**config.mk**
```make
export PLATFORM = ihp-sg13g2
export DESIGN_NAME = serial_adder
export DESIGN_NICKNAME = d
export VERILOG_FILES = /design/src/rtl/serial_adder_pkg.sv /design/src/rtl/adder_1bit.sv /design/src/rtl/serial_adder.sv
export SDC_FILE = /design/constraint.sdc
export NUM_CORES = 1
export LEC_CHECK = 0
export BUFFER_PORTS_ARGS = -buffer_cell sg13g2_buf_2
export CORE_MARGIN = 20
export CORE_UTILIZATION = 40
export DETAILED_ROUTE_END_ITERATION = 16
export GPL_ROUTABILITY_DRIVEN = 0
export PLACE_DENSITY = 0.74
export SETUP_SLACK_MARGIN = 0.1
export SYNTH_ARGS = -nofsm -noshare
export SYNTH_HDL_FRONTEND = slang
export SYNTH_SLANG_ARGS = --single-unit
```
**constraint.sdc**
```tcl
create_clock -name clk -period 2.6 [get_ports clk]
set_input_delay 0.26 -clock clk [delete_from_list [all_inputs] [get_ports clk]]
set_output_delay 0.26 -clock clk [all_outputs]
set_load 0.02 [all_outputs]
```
**src/rtl/serial_adder_pkg.sv**
```systemverilog
// Shared types and constants for the bit-serial adder/subtractor.
package serial_adder_pkg;

  localparam int DEFAULT_WIDTH = 32;

  typedef enum logic [1:0] {
    IDLE = 2'd0,
    RUN  = 2'd1,
    DONE = 2'd2
  } state_t;

endpackage

```
**src/rtl/adder_1bit.sv**
```systemverilog
// Single-bit full-adder cell used as the serial adder's bit slice.
module adder_1bit (
  input  logic a,
  input  logic b,
  input  logic cin,
  output logic sum,
  output logic cout
);

  assign sum  = a ^ b ^ cin;
  assign cout = (a & b) | (cin & (a ^ b));

endmodule

```
**src/rtl/serial_adder.sv**
```systemverilog
// Bit-serial add/subtract, LSB first, one bit per clock through a single cell.
// Define SERIAL_ADDER_OVF_EN to build the signed-overflow flag; otherwise it is tied to 0.
module serial_adder
  import serial_adder_pkg::*;
#(
  parameter int WIDTH = DEFAULT_WIDTH
) (
  input  logic             clk,
  input  logic             reset,
  input  logic             start,
  input  logic             sub,
  input  logic [WIDTH-1:0] a,
  input  logic [WIDTH-1:0] b,
  output logic             busy,
  output logic             done,
  output logic [WIDTH-1:0] result,
  output logic             cout,
  output logic             overflow
);

  localparam int CNT_W = $clog2(WIDTH + 1);

  state_t           state_p0, state_nxt;
  logic [WIDTH-1:0] a_p0, b_p0, res_p0;
  logic [CNT_W-1:0] cnt_p0;
  logic             carry_p0, cout_p0;
  logic             sum_bit, cell_cout, last_bit, accept;

  adder_1bit u_cell (
    .a    (a_p0[0]),
    .b    (b_p0[0]),
    .cin  (carry_p0),
    .sum  (sum_bit),
    .cout (cell_cout)
  );

  assign last_bit = (state_p0 == RUN) && (cnt_p0 == CNT_W'(WIDTH - 1));

  always_comb begin
    state_nxt = state_p0;
    accept    = 1'b0;
    case (state_p0)
      IDLE: begin
        if (start) begin
          accept    = 1'b1;
          state_nxt = RUN;
        end
      end
      RUN: begin
        if (last_bit) state_nxt = DONE;
      end
      DONE: begin
        // A start seen in DONE chains straight into the next operation.
        if (start) begin
          accept    = 1'b1;
          state_nxt = RUN;
        end else begin
          state_nxt = IDLE;
        end
      end
      default: state_nxt = IDLE;
    endcase
  end

  always_ff @(posedge clk or posedge reset) begin
    if (reset) state_p0 <= IDLE;
    else       state_p0 <= state_nxt;
  end

  // Operand/result shift stage: subtraction is a + ~b + 1, the +1 entering as carry-in.
  always_ff @(posedge clk or posedge reset) begin
    if (reset) begin
      a_p0     <= '0;
      b_p0     <= '0;
      res_p0   <= '0;
      cnt_p0   <= '0;
      carry_p0 <= 1'b0;
      cout_p0  <= 1'b0;
    end else if (accept) begin
      a_p0     <= a;
      b_p0     <= sub ? ~b : b;
      carry_p0 <= sub;
      cnt_p0   <= '0;
    end else if (state_p0 == RUN) begin
      a_p0     <= a_p0 >> 1;
      b_p0     <= b_p0 >> 1;
      res_p0   <= {sum_bit, res_p0[WIDTH-1:1]};
      carry_p0 <= cell_cout;
      cnt_p0   <= cnt_p0 + CNT_W'(1);
      if (last_bit) cout_p0 <= cell_cout;
    end
  end

`ifdef SERIAL_ADDER_OVF_EN
  logic ovf_p0;

  // On the MSB cycle carry_p0 is the carry into the MSB.
  always_ff @(posedge clk or posedge reset) begin
    if (reset)         ovf_p0 <= 1'b0;
    else if (last_bit) ovf_p0 <= carry_p0 ^ cell_cout;
  end

  assign overflow = ovf_p0;
`else
  assign overflow = 1'b0;
`endif

  assign busy   = (state_p0 == RUN);
  assign done   = (state_p0 == DONE);
  assign result = res_p0;
  assign cout   = cout_p0;

endmodule
```
Yosys cells after proc, flatten, opt, wreduce, memory -nomap -nowiden --
Cells that the tools add are included. Widths: inputs -> output; s select.
Word-level totals: register bits 106, bits of input ports 68, output and inout port bits 36, logic and storage cells 42
Cells by class: add/sub/neg operators 1, equal/unequal tests 5, multiplexer cells 15, bitwise operators 7, reductions and logical operators 7
Operators by type and width (number):
- $mux 32 | 5
- $not 32->32 | 1
- $mux 6 | 2
- $add 6x1->6 const B | 1
- $eq 6x5->1 const B | 1
- $pmux 2 s3 | 1
- $mux 1 | 5
- $mux 2 | 2
- $reduce_and 2->1 | 2
- $reduce_and 3->1 | 1
- $and 1x1->1 | 2
- $eq 2x1->1 const B | 1
- $eq 2x2->1 const B | 1
- $logic_not 2->1 | 1
- $ne 2x1->1 const B | 1
- $ne 2x2->1 const B | 1
- $reduce_bool 2->1 | 1
- $reduce_or 2->1 | 1
- $xor 1x1->1 | 2
- $logic_and 1x1->1 | 1
- $not 1->1 | 1
- $or 1x1->1 | 1

Logic depth before layout (Yosys ltp) --
Gate-level depths: netlist (run 1).
depth in word-level cells 5, gate-level depth with buffers 8, mapped depth without buffers 5

Hierarchy --
From an unflattened synthesis (run 1), not the netlist that was laid out.
Unflattened totals: cells, all modules 434, area, all modules 9380.4 µm²
Modules (own cells, without submodules):
- serial_adder | times used 1, cells an instance 429, area each 9327.8 µm², sequential area each 5192.8 µm²
- adder_1bit | times used 1, cells an instance 5, area each 52.6 µm², sequential area each 0.0 µm²

Worst setup path after synthesis (run 1) --
No wires, ideal clock.
path type register to register, start register state_p0[0], end register cout_p0 (netlist: cout), setup time 0.122 ns, arrival time 0.771 ns, required time 2.478 ns, slack 1.707 ns, cell stages (with the launch flop) 7, buffers on the path 2, clock period less this slack 0.893 ns, cells stage by stage dfrbpq_1 nand2b_1 buf_4 or2_1 buf_4 nor3_2 mux2_1
Between the ends: word-level cells in the longest chain between the ends 5, elaborated cells on any way between the ends 8, classes of those cells eq/ne (2); mux (1); bitwise (1); reduce/logical (4)
RTL lines:
- start: declaration | RTL line serial_adder.sv:23 | state_t state_p0, state_nxt;
- start signal: assignment | RTL line serial_adder.sv:67 | else state_p0 <= state_nxt;
- $eq 2x2->1 / $logic_not 2->1 (equally long branches) | RTL line serial_adder.sv:42 | case (state_p0)
- $reduce_or 2->1 (no line)
- $mux 1
- $not 1->1 (no line)
- $reduce_and 3->1 (no line) *
- end signal: assignment | RTL line serial_adder.sv:90 | if (last_bit) cout_p0 <= cell_cout;
- end: declaration | RTL line serial_adder.sv:26 | logic carry_p0, cout_p0;
Every way passes the cells marked *; elsewhere a longest branch is shown, timed or not. A chain may end at the register's enable or synchronous reset.

Worst setup path in the final report (run 1) --
start register state_p0[0], end output busy
Between the ends: word-level cells in the longest chain between the ends 1
RTL lines:
- $eq 2x1->1 | RTL line serial_adder.sv:108 | assign busy = (state_p0 == RUN);
- end: declaration | RTL line serial_adder.sv:14 | output logic busy,
Every way passes these cells.

==> metrics.md, run 1 <==
| Metric | Value |
|---|---|
| Result of the run | `finished, violations left` |
| Failing checks | `max-fanout violations` |
| Final Core Density | `0.488` |
| Cells after Synth | `468` |
| Most common cell on crit path | `buf_2` |
| Via/cell ratio | `5.60` |
| Most frequent cells in the layout | `106 x dfrbpq_1, 105 x buf_2, 99 x nor2_1` |
| DR WL/cell | `25.3 um` |
| Die area | `36600 sq um` |
| PwrDens | `575 nW/um^2` |
| Max incr delay on CP | `0.21 ns` |
| Vias | `3437` |
| Io pins | `104` |
| Initial antenna violation count | `0` |
| Initial core utilization | `0.412` |
| Post-DP HPWL | `12300 um` |
| Period utilisation layout | `0.558` |
| Critical Path Fanout Max | `8` |
| GRT Residual Overflow | `0` |
| Post-Syn Area | `9150 sq um` |
| FF-to-FF setup slack | `1.27 ns` |
| Min Tclk post-route | `1.45 ns` |
| Worst-Skew Late Latency | `0.29 ns` |
| Worst-path clk slew | `0.03 ns` |
| TritonCTS sink count | `106` |
| Largest net degree at the start of global routing | `17` |
| Number of remaining DRC errors | `0` |
| Number of CTS-inserted buffers | `17` |
| Max-fanout violation count | `1` |
| Hold path cells | `3` |
| Distinct cell type count after synthesis | `24` |
| Final WS setup | `1.15 ns` |
| Storage cell area | `5190 sq um` |
| Skew final | `0.00428 ns` |
| FF-to-FF End | `result[17]` |
| Fill count | `1247` |
| Area after DPL | `10100 sq um` |
| Fin nets | `678` |
| P_leak | `0.787 uW` |
| Die height | `191 um` |
| Core area | `22200 sq um` |
| Row count | `39` |
| Most common cell after layout, fill and taps aside | `dfrbpq_1` |
| Startpoint types | `flip-flop` |
| Worst vdd ir | `8.97 mV` |
| Sequential share of the synthesized area | `0.567` |
| Share of cells above drive strength 1 | `0.202` |
| Routed Antenna Nets | `0` |
| Maximum clock insertion buffer count | `2` |
| Die W | `191 um` |
| Max Fclk | `689 MHz` |
| Crit path DAT | `1.19 ns` |
| Final Cell Area | `10800 sq um` |
| CTS resizes | `0` |
| Pre-CTS setup slack | `1.23 ns` |
| Post-CTS Setup Bufs | `0` |
| Mean area per synthesized cell | `19.6 sq um` |
| First-pass GRT wire length | `24600 um` |
| Cts hold-fix bufs | `0` |
| Antenna Diode Count | `0` |
| CP Capture Type | `output port` |
| RSZ-0062 raised after global routing | `false` |
| Min-Delay Path Class | `input pin to flip-flop` |
| Drt pass-1 iters | `5` |
| Hold path start | `a[31]` |
| Worst r2r path cells | `6` |
| Syn-to-layout area delta | `18.3%` |
| Syn nets | `536` |
| Critical path class | `flip-flop to output port` |
| Ys Warns | `1` |
| Max-cap violations | `0` |
| GRT Total Usage | `0.0576` |
| Worst-case headroom to the max-slew limit | `0.894` |
| Final hold vios | `0` |
| Worst path required time | `2.34 ns` |
| # Taps | `0` |
| Final WL | `15500 um` |
| Final max-slew violation count | `0` |
| Slowest stage cell, crit path | `buf_1` |
| Setup TNS | `0 ns` |
| Port Buffers | `102` |
| Tightest Pin Transition | `0.266 ns` |
| Endpoints failing setup | `0` |
| Hold Path Sink | `a_p0[31]` |
| Footprint of the multi-input gates | `3500 sq um` |
| Crit path cell chain | `nand2b_1 > inv_4 > buf_2 > buf_1 > buf_2` |
| Vias in the first global route | `3775` |
| Number of synthesized register bits | `106` |
| DRT iter0 DRCs | `108` |
| Htree depth | `4` |
| CTS tree | `built` |
| Reg2reg start | `state_p0[0]` |
| Root Buffer Master | `buf_8` |
==> cell type report <==
type	instances	share of cell area
Sequential cell	106	0.479
Multi-Input combinational cell	324	0.323
Timing Repair Buffer	156	0.122
Clock buffer	17	0.0692
Clock inverter	6	0.00302
Inverter	4	0.00251
Tie cell	1	0.000670
==> synth_stat cells <==
library cell  number  share of area
inv_4              1         0.0012
a221oi_1           1         0.0016
nand2_1           38          0.030
nor2b_1            2         0.0020
mux2_1            65           0.13
xnor2_1           36          0.057
nand2b_1           3         0.0030
nor2_1            99          0.078
nor3_1            32          0.032
buf_8              3         0.0077
buf_16             2         0.0099
xor2_1             2         0.0032
and2_1             1        0.00099
dfrbpq_1         106           0.57
tielo              1        0.00079
nand3_1            4         0.0040
a21oi_1            2         0.0020
buf_1             12         0.0095
buf_4              6         0.0095
or2_1              2         0.0020
o21ai_1           36          0.036
inv_1              3         0.0018
nor3_2             1         0.0018
buf_2             10         0.0099
==> worst max-delay path: cells and delay by family, from the launching register on <==
family	cells	cell delay [ns]
AND/OR/NAND/NOR	1	0.11
flip-flops	1	0.20
buffers and inverters	4	0.59
==> report_power, final <==
part	switching, uW	internal (uW)	total, uW
combinational	637	693	1330
sequential	293	3210	3500
clock	469	927	1400
==> state kept, by name, indices dropped and copies added, names as in the netlist <==
signal and count:
a_p0 32, b_p0 32, carry_p0 1, cnt_p0 6, cout 1, result 32
state_p0 2
==> cell families after synthesis <==
kind of cell    synth area share
flops                      0.567
other cells             0.000793
xor+xnor                  0.0603
simple gates               0.154
buf+inv                   0.0496
mux                        0.129
compound gates            0.0392
==> worst max-delay path by stage <==
stage | from | end | slack (ns) | depth (start not counted)
final | state_p0[0] | busy | 1.15 | 5
after global routing | state_p0[0] | busy | 1.05 | 5
after CTS | state_p0[0] | busy | 1.12 | 5
after detailed placement | start | b_p0[16] | 1.23 | 8
after global placement | start | b_p0[16] | 1.26 | 8
after floorplan | reset | a_p0[0] | 0.31 | 1
==> through the flow <==
step / hold slack (ns) / instances / power, uW
floorplan: 0.266 / 468 / 4460
global placement: 0.279 / 591 / 4810
detailed placement: 0.281 / 591 / 4870
CTS: 0.126 / 614 / 6280
global route: 0.129 / 614 / 6510
finish: 0.142 / 614 / 6230
==> layer usage <==
metal,up-vias,track usage,wire length (um)
Metal1,1914,-,-
Metal2,1509,0.143,8400
Metal3,14,0.0928,7060
Metal4,0,0,63
Metal5,-,0,0
No activity file was read; power rests on OpenSTA's default activity.
==> inputs of run 2 (changes only) <==
- ABC_AREA: unset -> 1
- PLACE_DENSITY: 0.74 -> 0.76
- clock period: 2.6 -> 1.2 ns (I/O delays scaled with it)
==> metrics.md, run 2 <==
| Metric | Value |
|---|---|
| First-pass GRT wire length | `26000 um` |
| Crit path cell chain | `inv_4 > nand2_1 > buf_8 > buf_8 > buf_1 > o21ai_1 > o21ai_1 > o21ai_1` |
| Worst-path clk slew | `0.03 ns` |
| GRT Residual Overflow | `0` |
| Distinct cell type count after synthesis | `25` |
| Footprint of the multi-input gates | `3230 sq um` |
| Max-cap violations | `0` |
| Synth area leaders | `dfrbpq_1 57%, o21ai_1 10%, nor2_1 7.2%, mux2_1 5.8%, xor2_1 5.1%` |
| Share of cells above drive strength 1 | `0.233` |
| Min Tclk post-route | `1.02 ns` |
| GRT Total Usage | `0.0617` |
| Final hold vios | `0` |
| Cell Count Post-Placement | `661` |
| Final WL | `16900 um` |
| # Taps | `0` |
| Storage cell area | `5190 sq um` |
| FF-to-FF setup slack | `0.18 ns` |
| Startpoint types | `flip-flop` |
| Mean area per synthesized cell | `17.6 sq um` |
| Period utilisation layout | `0.854` |
| Count leader, synth | `dfrbpq_1` |
| WL Metal4 | `330 um` |
| Critical path class | `flip-flop to flip-flop` |
| RSZ-0062 raised after global routing | `false` |
| Initial core utilization | `0.411` |
| DR WL/cell | `24.6 um` |
| Worst r2r path cells | `8` |
| Die area | `36400 sq um` |
| Die height | `191 um` |
| Final max-slew violation count | `0` |
| TritonCTS sink count | `106` |
| Max incr delay on CP | `0.21 ns` |
| Post-synth top cells | `106 x dfrbpq_1, 105 x o21ai_1, 90 x nor2_1` |
| Worst path required time | `1.36 ns` |
| Metal3 usage | `0.100` |
| Number of CTS-inserted buffers | `17` |
| PwrDens | `705 nW/um^2` |
| Synth top area share | `0.571` |
| Metal3 WL | `7610 um` |
| Most common cell on crit path | `o21ai_1` |
| Largest net degree at the start of global routing | `17` |
| Skew final | `0.00778 ns` |
| Ys Warns | `1` |
| Initial antenna violation count | `0` |
| Critical Path Fanout Max | `8` |
| Crit path DAT | `1.19 ns` |
| Antenna Diode Count | `0` |
| FF-to-FF End | `b_p0[22]` |
| Min-Delay Path Class | `input pin to flip-flop` |
| Tightest Pin Transition | `0.232 ns` |
| Number of synthesized register bits | `106` |
| Fin nets | `751` |
| Reg2reg start | `state_p0[0]` |
| Synth area leader | `dfrbpq_1` |
| Most frequent cells in the layout | `112 x buf_2, 105 x o21ai_1, 105 x dfrbpq_1` |
| Fill count | `1263` |
| Worst-case headroom to the max-slew limit | `0.907` |
| Hold Slack | `0.0163 ns` |
| Result of the run | `finished, violations left` |
| Max Fclk | `976 MHz` |
| P_leak | `0.754 uW` |
| Post-DP HPWL | `13300 um` |
| Most common cell after layout, fill and taps aside | `buf_2` |
| Die W | `191 um` |
| Row count | `39` |
| Drt pass-1 iters | `4` |
| Worst-Skew Late Latency | `0.29 ns` |
| Most Crowded Layer GR | `Metal2` |
| CP Launch Point | `state_p0[0]` |
| CP Capture Type | `flip-flop` |
| DRT iter0 DRCs | `163` |
| Routed Antenna Nets | `0` |
| Slowest stage cell, crit path | `dfrbpq_2` |
| Root Buffer Master | `buf_8` |
| Cells after Synth | `517` |
| Main synth FF type | `dfrbpq_1` |
| CTS tree | `built` |
| Port Buffers | `102` |
| GR Layer Usage Metal2 | `0.152` |
| Metal4 Track Usage GR | `0.000617` |
| Post-Syn Area | `9100 sq um` |
| Io pins | `104` |
| Vias in the first global route | `4064` |
| Number of remaining DRC errors | `0` |
| Sequential share of the synthesized area | `0.571` |
| Endpoints failing setup | `0` |
| Max-fanout violation count | `1` |
| Core area | `22100 sq um` |
| Routed Metal2 length | `8950 um` |
| Maximum clock insertion buffer count | `2` |
| Htree depth | `4` |
| Non-Filler Instances | `687` |
| Worst vdd ir | `23.3 mV` |
| Via/cell ratio | `5.66` |
| Crit path capture | `b_p0[22]` |
| Vias | `3889` |
| Syn nets | `585` |
| Syn-to-layout area delta | `23.7%` |
| Failing checks | `max-fanout violations` |
==> run 2: changes by cell type after synthesis, moves of 9 or more <==
| cell | delta |
|---|---|
| nor2_1 | -9 |
| xor2_1 | +30 |
| nand2_1 | -18 |
| xnor2_1 | -36 |
| o21ai_1 | +69 |
| inv_1 | +45 |
| mux2_1 | -36 |
| buf_1 | -11 |
| buf_2 | +11 |
==> run 2: layer usage <==
metal / part of all wire / up-vias
Metal1: - / 2113
Metal2: 0.53 / 1710
Metal3: 0.45 / 64
Metal4: 0.020 / 2
Metal5: 0.00041 / -
==> run 2: how the worst min path moves through the flow <==
stage | startpoint | cells past startpoint | to | slack [ns]
after floorplan | a[31] | 2 | a_p0[31] | 0.22
after global placement | cnt_p0[3] | 2 | cnt_p0[3] | 0.28
after detailed placement | cnt_p0[3] | 2 | cnt_p0[3] | 0.29
after CTS | a[23] | 3 | a_p0[23] | 0.004
after global routing | a[23] | 3 | a_p0[23] | 0.004
final | a[31] | 3 | a_p0[31] | 0.02
==> run 2: metrics by stage <==
stage	util	power [uW]	cell area, sq um	setup TNS (ns)	setup WS, ns
4_1_cts	0.505	8010	11200	0	0.0858
2_1_floorplan	-	4830	9110	0	0.348
3_5_place_dp	0.469	4960	10400	-1.71	-0.131
6_report	0.508	7940	11300	0	0.175
3_3_place_gp	0.469	4960	10400	0	0.155
5_1_grt	0.508	8130	11300	0	0.108
==> run 2: cell families (layout without fill, tap and decap cells) <==
family,count (synthesis),count (layout),synth area share
other,1,1,0.000797
AND/OR/NAND/NOR,153,153,0.133
AO/OA/AOI/OAI,112,112,0.112
XOR/XNOR,32,32,0.0510
buffers and inverters,84,254,0.0746
multiplexers,29,29,0.0578
flip-flops,106,106,0.571
==> run 2: repair_timing <==
action | in CTS | in global routing
hold buffers | 0 | 0
resized for setup | 8 | 9
pin swaps | 0 | 1
setup buffers | 0 | 3
endpoints found under the setup margin | 24 | 47
==> run 2: critical path: cells and delay by family, from the launching register on <==
| kind | cells | cell delay [ns] |
|---|---|---|
| DFF | 1 | 0.21 |
| AOI/OAI and AO/OA | 3 | 0.21 |
| buffers and inverters | 4 | 0.36 |
| and+or+nand+nor | 1 | 0.11 |
==> run 2: layout make-up <==
cell class,instances,area share
flip-flops and latches,106,0.461
clock inverters,6,0.00290
inverters,50,0.0253
tie cells,1,0.000645
repair buffers,181,0.157
multi-input cells,326,0.287
clock buffers,17,0.0666
==> run 2: where the power goes <==
part           internal (uW)  total (uW)  switching, uW
logic                    112         225            112
clock network           2010        3020           1010
registers               4690        4690              0
